===== config.mk =====
export PLATFORM = asap7
export DESIGN_NAME = ps2_host_tx
export DESIGN_NICKNAME = d
export VERILOG_FILES = /design/src/rtl/ps2_host_tx.sv
export SDC_FILE = /design/constraint.sdc
export NUM_CORES = 1
export LEC_CHECK = 0
export BUFFER_PORTS_ARGS = -buffer_cell BUFx3_ASAP7_75t_R
export CORE_ASPECT_RATIO = 1.1
export CORE_UTILIZATION = 50
export CORNER = BC
export CTS_CLUSTER_SIZE = 8
export DETAILED_ROUTE_END_ITERATION = 7
export PLACE_DENSITY = 0.73
export SETUP_SLACK_MARGIN = 20.0
export SLEW_MARGIN = 0
export SYNTH_ARGS = -nofsm -noshare
export SYNTH_HDL_FRONTEND = slang
export SYNTH_SLANG_ARGS = --single-unit

===== constraint.sdc =====
# times in ps, capacitances in fF
create_clock -name master_clk -period 314 [get_ports master_clk]
set_input_delay 47.1 -clock master_clk [delete_from_list [all_inputs] [get_ports master_clk]]
set_output_delay 47.1 -clock master_clk [all_outputs]
set_load 0.5 [all_outputs]

===== src/rtl/ps2_host_tx.sv =====
// PS/2 host-to-device transmitter: inhibit, start bit, 8 data + odd parity + stop, ACK check.
// Optional PS2_TX_RETRY_EN: retry a failed frame up to twice before reporting an error.
`timescale 1ns/1ps
module ps2_host_tx #(
  parameter int INHIBIT_CYCLES = 5000,
  parameter int TIMEOUT_CYCLES = 750000
) (
  input  logic       master_clk,
  input  logic       rst,
  input  logic [7:0] tx_data,
  input  logic       tx_start,
  output logic       tx_busy,
  output logic       tx_done,
  output logic       tx_error,
  input  logic       ps2_clk_in,
  input  logic       ps2_data_in,
  output logic       ps2_clk_oe,
  output logic       ps2_data_oe
);

  localparam int CW = $clog2(INHIBIT_CYCLES);
  localparam logic [CW-1:0] DATA_AT = CW'(INHIBIT_CYCLES / 2 - 1);
  localparam logic [CW-1:0] REL_AT = CW'(INHIBIT_CYCLES - 1);
  localparam logic [19:0] TO_AT = 20'(TIMEOUT_CYCLES - 1);

  typedef enum logic [2:0] {
    IDLE,
    INHIBIT,
    SEND,
    ACK,
    WAIT_IDLE
  } state_t;

  state_t state_q, state_n;
  logic [CW-1:0] cnt_q, cnt_n;
  logic [19:0] timer_q, timer_n;
  logic [9:0] shift_q, shift_n;
  logic [3:0] bit_cnt_q, bit_cnt_n;
  logic clk_oe_q, clk_oe_n;
  logic data_oe_q, data_oe_n;
  logic done_q, done_n;
  logic error_q, error_n;
  logic [1:0] clk_sync_q, data_sync_q;
  logic clk_prev_q;
  logic clk_s, data_s, fall, timeout, fail;
`ifdef PS2_TX_RETRY_EN
  logic [9:0] frame_q, frame_n;
  logic [1:0] retry_q, retry_n;
`endif

  assign clk_s = clk_sync_q[1];
  assign data_s = data_sync_q[1];
  assign fall = ({clk_prev_q, clk_s} == 2'b10);
  assign timeout = (timer_q == TO_AT);

  assign tx_busy = (state_q != IDLE);
  assign tx_done = done_q;
  assign tx_error = error_q;
  assign ps2_clk_oe = clk_oe_q;
  assign ps2_data_oe = data_oe_q;

  always_ff @(posedge master_clk or negedge rst) begin
    if (!rst) begin
      state_q <= IDLE;
      cnt_q <= '0;
      timer_q <= '0;
      shift_q <= '0;
      bit_cnt_q <= '0;
      clk_oe_q <= 1'b0;
      data_oe_q <= 1'b0;
      done_q <= 1'b0;
      error_q <= 1'b0;
      clk_sync_q <= 2'b11;
      data_sync_q <= 2'b11;
      clk_prev_q <= 1'b1;
`ifdef PS2_TX_RETRY_EN
      frame_q <= '0;
      retry_q <= '0;
`endif
    end else begin
      state_q <= state_n;
      cnt_q <= cnt_n;
      timer_q <= timer_n;
      shift_q <= shift_n;
      bit_cnt_q <= bit_cnt_n;
      clk_oe_q <= clk_oe_n;
      data_oe_q <= data_oe_n;
      done_q <= done_n;
      error_q <= error_n;
      clk_sync_q <= {clk_sync_q[0], ps2_clk_in};
      data_sync_q <= {data_sync_q[0], ps2_data_in};
      clk_prev_q <= clk_s;
`ifdef PS2_TX_RETRY_EN
      frame_q <= frame_n;
      retry_q <= retry_n;
`endif
    end
  end

  always_comb begin
    state_n = state_q;
    cnt_n = cnt_q;
    timer_n = timer_q;
    shift_n = shift_q;
    bit_cnt_n = bit_cnt_q;
    clk_oe_n = clk_oe_q;
    data_oe_n = data_oe_q;
    done_n = 1'b0;
    error_n = 1'b0;
    fail = 1'b0;
`ifdef PS2_TX_RETRY_EN
    frame_n = frame_q;
    retry_n = retry_q;
`endif
    unique case (state_q)
      IDLE: begin
        clk_oe_n = 1'b0;
        data_oe_n = 1'b0;
        if (tx_start) begin
          shift_n = {1'b1, ~^tx_data, tx_data};
          cnt_n = '0;
          clk_oe_n = 1'b1;
          state_n = INHIBIT;
`ifdef PS2_TX_RETRY_EN
          frame_n = {1'b1, ~^tx_data, tx_data};
          retry_n = '0;
`endif
        end
      end
      INHIBIT: begin
        cnt_n = cnt_q + CW'(1);
        if (cnt_q == DATA_AT) data_oe_n = 1'b1;
        if (cnt_q == REL_AT) begin
          clk_oe_n = 1'b0;
          timer_n = '0;
          bit_cnt_n = '0;
          state_n = SEND;
        end
      end
      SEND: begin
        timer_n = timer_q + 20'd1;
        if (timeout) begin
          fail = 1'b1;
        end else if (fall) begin
          data_oe_n = ~shift_q[0];
          shift_n = {1'b0, shift_q[9:1]};
          bit_cnt_n = bit_cnt_q + 4'd1;
          if (bit_cnt_q == 4'd9) state_n = ACK;
        end
      end
      ACK: begin
        timer_n = timer_q + 20'd1;
        if (timeout) fail = 1'b1;
        else if (fall) begin
          if (!data_s) state_n = WAIT_IDLE;
          else fail = 1'b1;
        end
      end
      WAIT_IDLE: begin
        timer_n = timer_q + 20'd1;
        if (timeout) begin
          fail = 1'b1;
        end else if (clk_s && data_s) begin
          done_n = 1'b1;
          state_n = IDLE;
        end
      end
      default: state_n = IDLE;
    endcase

    // Failure releases both lines; timeout already took priority above
    if (fail) begin
      clk_oe_n = 1'b0;
      data_oe_n = 1'b0;
      state_n = IDLE;
`ifdef PS2_TX_RETRY_EN
      if (retry_q != 2'd2) begin
        retry_n = retry_q + 2'd1;
        shift_n = frame_q;
        cnt_n = '0;
        clk_oe_n = 1'b1;
        state_n = INHIBIT;
      end else begin
        error_n = 1'b1;
      end
`else
      error_n = 1'b1;
`endif
    end
  end

endmodule


-- After elaboration in Yosys (flattened, before gate mapping)
Cells that the tools add are included.
Widths: inputs -> output; s select.
- output and inout bits: 5
- register bits after elaboration: 59
- reduce and logical (&&, ||, !) cells: 19
- bitwise operators: 1
- muxes and demuxes: 42
- add/sub/neg operators: 3
- eq/ne operators: 24
- operators with widths (operator ; number):
    $pmux 20 s2 ; 1
    $mux 3 ; 11
    $ne 3x3->1 const B ; 11
    $mux 10 ; 3
    $pmux 13 s2 ; 1
    $add 20x1->20 const B ; 1
    $eq 20x20->1 const B ; 1
    $mux 20 ; 1
    $pmux 10 s2 ; 1
    $mux 1 ; 15
    $pmux 3 s5 ; 1
    $add 13x1->13 const B ; 1
    $eq 13x12->1 const B ; 1
    $eq 13x13->1 const B ; 1
    $mux 13 ; 1
    $mux 4 ; 3
    $reduce_and 4->1 ; 3
    $reduce_and 10->1 ; 1
    $ne 2x2->1 const B ; 4
    $pmux 4 s2 ; 1
    $reduce_bool 2->1 ; 4
    $reduce_xnor 8->1 ; 1
    $eq 3x2->1 const B ; 2
    $reduce_and 2->1 ; 3
    other kinds (14) ; 16

-- Depth between registers and ports, before layout
Gate-level depths: netlist (run 1).
- depth in word-level cells: 6
- gate-level depth with buffers: 8
- depth with buffers taken out: 6

-- Least setup slack after synthesis (run 1)
No wires, ideal clock.
- kind: register -> register
- start: register timer_q[8]
- end: register timer_q[19]
- slack: 82.0 ps
- path buffers: 0
- library setup time: 14.6 ps
- data arrival time: 217.5 ps
- cell stages (with the launch flop): 7
- cells stage by stage: DFFASRHQNx1 -> OR4x1 -> OR3x1 -> OR4x1 -> OR5x1 -> XNOR2x1 -> AND2x4
- cells in the longest elaborated chain, start to end: 2
- ends and longest elaborated chain (element ; RTL line ; RTL):
    from (decl) ; 36 ; logic [19:0] timer_q, timer_n;
    from (signal assigned) ; 83 ; timer_q <= timer_n;
    $add 20x1->20 ; 141, 152, 160 ;
    $pmux 20 s2 ; 115 ; unique case (state_q)
Every way passes these cells.
A chain may end at the register's enable or synchronous reset.

-- Worst setup path in the final report (run 1)
- start: register timer_q[7]
- end: register timer_q[16]
Same word-level chain as after synthesis.

==> run summary, run 1 <==
Vias after detailed routing - 3139
Worst Setup End Kind - flip-flop
Antenna diode count - 0
Pin count of the biggest net entering global routing - 60
Minimum clock period - 246.3 ps
Post-synthesis simple-gate area fraction - 0.2660
Clock transition at path regs - 21 ps
Sequential Area - 22.37 µm²
Yosys top cell by area - DFFASRHQNx1
Final Non-Filler Cells - 484
Crit path from - timer_q[7]$_DFFE_PN0P_
Vias in the first global route - 2942
Die W - 11.31 µm
Xor and xnor area share after synthesis - 0.06084
Htree depth - 3
Initial Utilization - 0.5170
Top cells by area, synth - DFFASRHQNx1 (47%), AND3x1 (5.7%), OR3x1 (4.4%)
Share of the synthesized area in the top cell type - 0.4690
Clock network power share - 0.189
Crit-path leading delay family - simple AND/OR/NAND/NOR gates
Sw Ratio - 0.4027
Number of top-level pins - 18
Gate power share - 0.437
Largest family of logic cells by synthesized area - simple AND/OR/NAND/NOR gates
Req. time, crit path - 346 ps
Clk sink count - 59
Layout cell share with drive strength beyond 1 - 0.2341
Fmax - 4061 MHz
Post-synth cell types - 32
Clock Latency Late Sink - 45 ps
Pleak - 25.89 nW
Core Rows - 37
Cell area power density - 18550 nW/µm²
DR vias/cell - 6.486
Slew headroom - 0.5681
RePlAce Congestion - 0.5329
Port Buffers - 17
WP buf/inv - 0
DRC - 0
Pint - 0.6058 mW
Clock Root Buffer - BUFx2
Final Hold Fails - 0
HP Start - ps2_data_in
Die area - 138.5 µm²
Post-synthesis adder-cell area fraction - 0
Synthesis Warnings - 1
Area delta synth->final - 14.64%
Status - completed
Die H - 12.24 µm
Slowest stage delay, CP - 60 ps
Worst-path fanout max - 6
Crit start category - flip-flop
Worst-Margin Slew - 138.2 ps
Total routed wirelength - 759 µm
Slew Viols, Final - 0
Syn Std Cell Area - 47.69 µm²
Final period util - 0.7843
Final HPWL DP - 542.9 µm
Post-CTS Setup Bufs - 0
Hold WC Path Type - input pin to flip-flop
CP Class - flip-flop to flip-flop
Compound-Gate Fraction of Synth Area - 0.1559
Ys async rst share - 1.000
Clk_skew - 4.121 ps
Multi-input logic area - 23.02 µm²
Post-CTS sizing - 0
VDD IR-drop max - 0.004713 V
Cell chain of the critical path - OR4x1 > OR3x1 > OR4x1 > OR3x1 > XOR2x2 > AND2x2
Synth Instances - 327
GRT Overall Usage - 0.07265
R2R Path Start - timer_q[7]$_DFFE_PN0P_
Critical Path AT - 278 ps
Final #Nets - 418
TritonCTS clock tree - done
Post-synth top flop - DFFASRHQNx1
Most frequent cells in the layout - DFFASRHQNx1 (59), TIEHIx1 (59), AND3x1 (31)
Cell with the largest stage delay on the worst path - DFFASRHQNx1
Final Setup Violations - 0
Drt pass-1 iters - 3
Final Worst Setup Slack - 67.74 ps
Grt total ovfl - 0
Place WS - 71.07 ps
Clock tree buffer depth - 2
First-pass GRT wire length - 1.295 mm
Fillers - 513
Post-synthesis sequential area ratio - 0.4690
Hold-fix buffers, CTS - 2
Syn Area/Cell - 0.1458 µm²
Final TNS setup - 0 ps
Yosys reg bits - 59
WL per Instance - 1.568 µm
MaxCap Viol Count - 0
Core ar. - 92.25 µm²
Hold_ws - 10.25 ps
Reg power frac - 0.374
Starting DRT DRC Count - 45
Post-Place Cells - 466
CTS Buf Count - 9
Net Sw Power - 0.4086 mW
Final ANT Viol Nets - 0
RSZ-0062 raised after global routing - no
[flip-flops by register name, summed over array words and instances (netlist names)]
name / cells
shift_q: 10
ps2_clk_oe: 1
cnt_q: 13
bit_cnt_q: 4
timer_q: 20
tx_done: 1
ps2_data_oe: 1
state_q: 3
tx_error: 1
data_sync_q: 2
clk_prev_q: 1
clk_sync_q: 2
[cells in the mapped netlist (2+ instances only)]
| cell type | count |
|---|---|
| XNOR2x2 | 8 |
| OR4x1 | 9 |
| BUFx2 | 11 |
| AO21x1 | 21 |
| AND3x1 | 31 |
| OR5x1 | 4 |
| OAI21x1 | 14 |
| AO32x1 | 5 |
| OR2x2 | 8 |
| NAND2x1 | 18 |
| OR3x1 | 24 |
| OA21x2 | 10 |
| NOR2x1 | 17 |
| AND2x2 | 20 |
| AO22x1 | 2 |
| AND4x1 | 4 |
| AOI21x1 | 13 |
| DFFASRHQNx1 | 59 |
| INVx1 | 28 |
| XOR2x2 | 9 |
[path summary, 6_finish.rpt]
| path | end | slack [ps] | depth (start not counted) |
|---|---|---|---|
| worst max-delay path | timer_q[16]$_DFFE_PN0P_ | 68 | 6 |
| worst min-delay path | data_sync_q[0]$_DFF_PN1_ | 10 | 2 |
| worst max register to register | timer_q[16]$_DFFE_PN0P_ | 68 | 6 |
| worst min register to register | clk_sync_q[1]$_DFF_PN1_ | 31 | 1 |
| max in group asynchronous | data_sync_q[1]$_DFF_PN1_ | 235 | 1 |
| min in group asynchronous | cnt_q[4]$_DFFE_PN0P_ | 20 | 1 |
[layout make-up]
type / instances / area share
tap: 74 / 0.03947
clock inverter: 1 / 0.001333
multi-input combinational: 226 / 0.4211
sequential: 59 / 0.4091
timing repair buffer: 22 / 0.03467
inverter: 28 / 0.02240
tie: 59 / 0.04720
clock buffer: 15 / 0.02480
[power groups by stage]
stage / combinational [mW] / clock, mW / sequential (mW)
5_1_grt: 0.463 / 0.202 / 0.385
2_1_floorplan: 0.415 / 0 / 0.359
6_report: 0.443 / 0.191 / 0.380
4_1_cts: 0.442 / 0.194 / 0.380
3_5_place_dp: 0.442 / 0 / 0.386
3_3_place_gp: 0.437 / 0 / 0.386
[per-stage QoR]
stage / utilization / cell area (µm²) / power [mW]
finish: 0.5927 / 54.68 / 1.014
global route: 0.5927 / 54.68 / 1.050
CTS: 0.5927 / 54.68 / 1.016
detailed placement: 0.5756 / 53.10 / 0.8272
global placement: 0.5756 / 53.10 / 0.8222
floorplan: - / 50.23 / 0.7742
[worst register-to-register path, stage by stage, from the launching register on]
cell         delay (ps)
DFFASRHQNx1          60
OR4x1                38
OR3x1                29
OR4x1                39
OR3x1                29
XOR2x2               26
AND2x2               14
[logic make-up (layout without fill, tap and decap cells)]
kind of cell              Yosys count  in the layout
and+or+nand+nor                   139            139
AOI/OAI and AO/OA                  69             69
DFF                                59             59
buffers and inverters              41             66
xor gates and xnor gates           18             18
other                               1             59
[metal layers]
metal / vias to the layer above / global-route usage / routed length [µm]
M5: 0 / 0.03295 / 27
M3: 126 / 0.1454 / 390
M7: - / 0 / 0
M1: 1220 / - / -
M2: 1768 / 0.1636 / 291
M6: 0 / 0 / 0
M4: 25 / 0.01577 / 49
(Power assumes the default switching activity.)
==> run 2: changes to the inputs <==
Settings changed: PLACE_DENSITY 0.73 to 0.76.
Clock period 314 ps to 200 ps, I/O delays scaled along.
==> run 2 against run 1 <==
The run now ends with setup timing unresolved. Fmax up 16%. Worst hold slack worse by 6.5 ps. Power up 82%. Global-route usage up 0.83 points. Sequential power up 44%. Setup slack worse by 81 ps. Critical path depth unchanged. Die area unchanged. Design area up 16%. Wire length up 12%. Sequential share of layout area down 5.6 points. Critical endpoint unchanged.
==> run summary, run 2 (synthesized netlist as in run 1, its figures left out) <==
Status - finished with violations
Violated checks - setup timing
Final HPWL DP - 615.9 µm (+13%)
Final period util - 1.065 (+0.2807)
RePlAce Congestion - 0.5554 (+4.2%)
First-pass GRT wire length - 1.460 mm (+13%)
Worst-Margin Slew - 121.3 ps (-16.90 ps)
Hold WC Path Type - input pin to asynchronous set/reset pin
Final Setup Violations - 29 (+29)
Crit start category - flip-flop
Clock Root Buffer - BUFx2
Cell chain of the critical path - OR4x1 > OR3x1 > OR4x1 > OR3x1 > XOR2x2 > AND2x2
Htree depth - 3 (unchanged)
Vias after detailed routing - 3519 (+12%)
WL per Instance - 1.498 µm (-4.5%)
Die area - 138.5 µm² (unchanged)
Largest register FFs - 20 (unchanged)
Final TNS setup - -198.0 ps (-198.0 ps)
Critical Path AT - 244 ps (-34 ps)
Total Power - 1.847 mW (+82%)
R2R Path Start - timer_q[8]$_DFFE_PN0P_
Final #Nets - 503 (+20%)
Final ANT Viol Nets - 0 (unchanged)
Post-Place Cells - 527 (+13%)
Cell with the largest stage delay on the worst path - DFFASRHQNx1
GRT Overall Usage - 0.08094 (+0.008297)
Clock transition at path regs - 19 ps (-2 ps)
Drt pass-1 iters - 4 (+1)
Layout cell share with drive strength beyond 1 - 0.3963 (+0.1622)
Req. time, crit path - 231 ps (-115 ps)
Slew Viols, Final - 0 (unchanged)
Commonest non-fill, non-tap cell in the layout - BUFx3
Slowest stage delay, CP - 49 ps (-11 ps)
Worst-path fanout max - 3 (-3)
TritonCTS clock tree - done
M3 routed WL - 442 µm (+13%)
Pleak - 38.57 nW (+49%)
M2 wire length - 314 µm (+7.9%)
Clock Latency Late Sink - 44 ps (about the same)
Vias in the first global route - 3404 (+16%)
Die W - 11.31 µm (unchanged)
Hold_ws - 3.714 ps (-6.538 ps)
Worst Setup End Kind - flip-flop
Starting DRT DRC Count - 90 (+100%)
Number of top-level pins - 18 (unchanged)
VDD IR-drop max - 0.008852 V (+88%)
Final Worst Setup Slack - -13.00 ps (-80.74 ps)
Crit path from - timer_q[8]$_DFFE_PN0P_
Antenna diode count - 0 (unchanged)
Layout Utilization - 0.6871 (+0.09436)
Clk sink count - 59 (unchanged)
CP Class - flip-flop to flip-flop
Cell area power density - 29130 nW/µm² (+57%)
Minimum clock period - 213.0 ps (-33.26 ps)
Die H - 12.24 µm (unchanged)
MaxCap Viol Count - 0 (unchanged)
Most frequent cells in the layout - BUFx3 (86), DFFASRHQNx1 (59), TIEHIx1 (59)
CTS Buf Count - 9 (unchanged)
Grt total ovfl - 0 (unchanged)
Initial Utilization - 0.5170 (unchanged)
Clk_skew - 3.178 ps (-0.9431 ps)
DR vias/cell - 6.217 (-4.1%)
Core ar. - 92.25 µm² (unchanged)
Port Buffers - 17 (unchanged)
Final Non-Filler Cells - 566 (+17%)
Top reg by flops - timer_q
Biggest regs - timer_q (20), cnt_q (13), shift_q (10)
DR WL M4 - 62 µm (+27%)
Slew headroom - 0.6209 (+0.05281)
RSZ-0062 raised after global routing - yes
Total routed wirelength - 848 µm (+12%)
Pin count of the biggest net entering global routing - 46 (-23%)
Final Hold Fails - 0 (unchanged)
DRC - 0 (unchanged)
Fmax - 4695 MHz (+16%)
Core Rows - 37 (unchanged)
Clock tree buffer depth - 2 (unchanged)
Area delta synth->final - 32.90%
-- run 2: stage by stage --
stage / setup WS [ps] / cell area, µm²
after floorplan: -30.89 / 51.00
after global placement: -9.878 / 59.19
after detailed placement: -13.54 / 59.19
after CTS: -13.01 / 63.03
after global routing: -15.67 / 63.38
final: -13.00 / 63.38
-- run 2: worst paths after layout --
kind,endpoint,slack [ps],depth (start not counted)
worst min-delay path,cnt_q[5]$_DFFE_PN0P_,4,2
worst min register to register,clk_sync_q[1]$_DFF_PN1_,29,1
min in group master_clk,clk_sync_q[0]$_DFF_PN1_,6,3
worst max-delay path,timer_q[16]$_DFFE_PN0P_,-13,6
worst max register to register,timer_q[16]$_DFFE_PN0P_,-13,6
max in group asynchronous,shift_q[8]$_DFFE_PN0P_,129,3
-- run 2: cell type report --
type | count | area [µm²]
Clock buffer | 13 | 1.050
Fill cell | 485 | 28.87
Inverter | 28 | 1.268
Multi-Input combinational cell | 226 | 23.74
Sequential cell | 59 | 22.37
Tap cell | 74 | 2.158
Tie cell | 59 | 2.581
Timing Repair Buffer | 107 | 10.22
-- run 2: worst max-delay path: cells and delay by family, from the launching register on --
family,cells,cell delay (ps)
simple gates,5,126
flops,1,49
xor+xnor,1,25
-- run 2: report_power, final --
part | internal (mW) | switching, mW | leakage, nW | total (mW)
logic | 0.565 | 0.492 | 31.5 | 1.06
registers | 0.477 | 0.0696 | 6.41 | 0.547
clock network | 0.101 | 0.142 | 0.674 | 0.242
-- run 2: per-layer routing --
| layer | share of wire | global-route usage | vias to the layer above |
|---|---|---|---|
| M1 | - | - | 1387 |
| M2 | 0.37 | 0.1796 | 1948 |
| M3 | 0.52 | 0.1634 | 161 |
| M4 | 0.073 | 0.02231 | 23 |
| M5 | 0.034 | 0.03295 | 0 |
| M6 | 0 | 0 | 0 |
| M7 | 0 | 0 | - |
-- run 2: repair_timing --
item	CTS	global route
pin swaps	30	12
hold buffers	5	0
setup endpoints to repair	50	50
hold endpoints to repair	11	0
setup buffers	19	2
gates resized for setup	13	4
==> run 3: changes to the inputs <==
Settings changed: CELL_PAD_IN_SITES_DETAIL_PLACEMENT set to 1, CELL_PAD_IN_SITES_GLOBAL_PLACEMENT set to 2, CORE_UTILIZATION 50 to 43, PLACE_DENSITY 0.76 to 0.86.
Clock period 200 ps to 240 ps, I/O delays scaled along.
==> run 3 against run 2 <==
The flow now finishes without violations. Setup slack better by 35 ps. Core utilization is 14 points lower. Global-route usage is 0.52 points lower. Combinational power is 33% lower. Worst hold slack worse by 0.80 ps. Non-clock buffer count is 45 lower. Final cell count is 6.4% lower. Die area is 13% higher. Fmax is 2.2% lower. Sequential power is 15% lower. First-iteration DRC count is 24% lower. Wire length is 8.7% higher. Critical endpoint is now shift_q[2]$_DFFE_PN0P_. Highest routed layer unchanged.
==> run summary, run 3 (synthesized netlist as in run 1, its figures left out) <==
DRC - 0 (unchanged)
R2R Path Start - timer_q[7]$_DFFE_PN0P_
Htree depth - 3 (unchanged)
DR WL M4 - 46 µm (-26%)
Core Rows - 40 (+8.1%)
Gr busiest metal - M2
Req. time, crit path - 271 ps (+40 ps)
Final #Nets - 458 (-8.9%)
Pleak - 31.76 nW (-18%)
Slew headroom - 0.5576 (-0.06326)
R2R Setup Slk - 22 ps (+35 ps)
Net Sw Power - 0.5575 mW (-21%)
Slew Viols, Final - 0 (unchanged)
Starting DRT DRC Count - 68 (-24%)
Final ANT Viol Nets - 0 (unchanged)
Biggest regs - timer_q (20), cnt_q (13), shift_q (10)
Final TNS setup - 0 ps (+198.0 ps)
Total routed wirelength - 922 µm (+8.7%)
Largest register FFs - 20 (unchanged)
MaxCap Viol Count - 0 (unchanged)
Die W - 12.04 µm (+6.5%)
Worst Setup End Kind - flip-flop
RSZ-0062 raised after global routing - yes
Cell area power density - 25520 nW/µm² (-12%)
Fin area - 59.14 µm² (-6.7%)
Crit start category - flip-flop
Critical Path AT - 249 ps (+5 ps)
Final Worst Setup Slack - 22.21 ps (+35.21 ps)
Place WS - 11.02 ps (+24.56 ps)
Die area - 157.1 µm² (+13%)
Final Setup Violations - 0 (-100%)
Most frequent cells in the layout - DFFASRHQNx1 (59), TIEHIx1 (59), BUFx3 (55)
Initial Utilization - 0.4420 (-0.07496)
Cell chain of the critical path - BUFx3 > NOR2x1 > AND5x1 > AND4x2 > OAI21x1 > BUFx6f > AND3x1 > AOI21x1
Port Buffers - 17 (unchanged)
Drt pass-1 iters - 4 (unchanged)
Layout cell share with drive strength beyond 1 - 0.3133 (-0.08301)
Grt total ovfl - 0 (unchanged)
Clock Root Buffer - BUFx4
M4 usage in global routing - 0.01901 (-0.003301)
Minimum clock period - 217.8 ps (+4.789 ps)
Vias after detailed routing - 3338 (-5.1%)
M2 Track Usage GR - 0.1688 (-0.01071)
Number of top-level pins - 18 (unchanged)
CTS Buf Count - 9 (unchanged)
Worst-path fanout max - 11 (+8)
GRT M3 Usage - 0.1572 (-0.006243)
M3 routed WL - 485 µm (+9.7%)
Sw Ratio - 0.3695 (-0.01121)
WL per Instance - 1.740 µm (+16%)
Status - completed
Final HPWL DP - 663.5 µm (+7.7%)
First-pass GRT wire length - 1.541 mm (+5.5%)
Top reg by flops - timer_q
Gate power share - 0.471 (-0.102)
Final Hold Fails - 0 (unchanged)
Worst-Margin Slew - 141.6 ps (+20.24 ps)
Pin count of the biggest net entering global routing - 52 (+13%)
Reg power frac - 0.310 (+0.014)
GRT Overall Usage - 0.07579 (-0.005154)
Clock Latency Late Sink - 45 ps (about the same)
Antenna diode count - 0 (unchanged)
Hold_ws - 2.915 ps (-0.7986 ps)
RePlAce Congestion - 0.5007 (-9.8%)
Clock tree buffer depth - 2 (unchanged)
Worst R2R Path Depth - 8 (+2)
Hold WC Path Type - input pin to asynchronous set/reset pin
Reg2Reg Capture Point - shift_q[2]$_DFFE_PN0P_
Area delta synth->final - 24.00%
WP buf/inv - 2 (+2)
M2 wire length - 366 µm (+17%)
Layout Utilization - 0.5481 (-0.1389)
Core ar. - 107.9 µm² (+17%)
Cell with the largest stage delay on the worst path - DFFASRHQNx1
Fillers - 772 (+59%)
Clock transition at path regs - 14 ps (-5 ps)
Crit-path leading delay family - simple AND/OR/NAND/NOR gates
VDD IR-drop max - 0.009281 V (+4.8%)
Die H - 13.05 µm (+6.6%)
Vias in the first global route - 3239 (-4.8%)
DR vias/cell - 6.298 (+1.3%)
Clk sink count - 59 (unchanged)
Final period util - 0.9075 (-0.1575)
CP Class - flip-flop to flip-flop
Post-Place Cell Area - 55.00 µm² (-7.1%)
Fmax - 4592 MHz (-2.2%)
TritonCTS clock tree - done
Slowest stage delay, CP - 47 ps (-2 ps)
Pint - 0.9513 mW (-17%)
Clock network power share - 0.220 (+0.089)
Clk_skew - 2.490 ps (-0.6880 ps)
-- run 3: worst max path at each step --
stage	start	to	slack, ps	cells past startpoint
after floorplan	timer_q[7]$_DFFE_PN0P_	timer_q[19]$_DFFE_PN0P_	8	7
after global placement	timer_q[3]$_DFFE_PN0P_	timer_q[19]$_DFFE_PN0P_	16	6
after detailed placement	timer_q[3]$_DFFE_PN0P_	timer_q[19]$_DFFE_PN0P_	11	6
after CTS	timer_q[8]$_DFFE_PN0P_	timer_q[19]$_DFFE_PN0P_	19	6
after global routing	timer_q[7]$_DFFE_PN0P_	shift_q[4]$_DFFE_PN0P_	17	8
final	timer_q[7]$_DFFE_PN0P_	shift_q[2]$_DFFE_PN0P_	22	8
-- run 3: routing by layer --
layer,vias up,share of wire
M1,1299,-
M2,1902,0.40
M3,106,0.53
M4,31,0.050
M5,0,0.025
M6,0,0
M7,-,0
-- run 3: cell type report --
class,instances,area (µm²),share of cell area
Sequential cell,59,22.37,0.3782
Multi-Input combinational cell,226,23.09,0.3905
Inverter,28,1.225,0.02071
Timing Repair Buffer,62,5.540,0.09369
Clock buffer,16,1.997,0.03378
Tap cell,80,2.333,0.03945
Tie cell,59,2.581,0.04364
-- run 3: power by group through the flow --
stage	sequential [mW]	clock, mW	combinational (mW)
2_1_floorplan	0.470	0	0.543
3_3_place_gp	0.481	0	0.646
3_5_place_dp	0.482	0	0.654
4_1_cts	0.470	0.337	0.687
5_1_grt	0.473	0.349	0.746
6_report	0.467	0.332	0.710
-- run 3: stage by stage --
stage / std cells / power [mW]
finish: 530 / 1.509
global route: 530 / 1.569
CTS: 521 / 1.494
detailed placement: 491 / 1.137
global placement: 491 / 1.127
floorplan: 385 / 1.013
-- run 3: repair_timing --
item | CTS | global route
gates resized for setup | 4 | 3
hold buffers | 4 | 0
setup buffers | 10 | 9
gates cloned | 0 | 0
hold endpoints to repair | 2 | 0
pin swaps | 4 | 5
endpoints found under the setup margin | 17 | 19
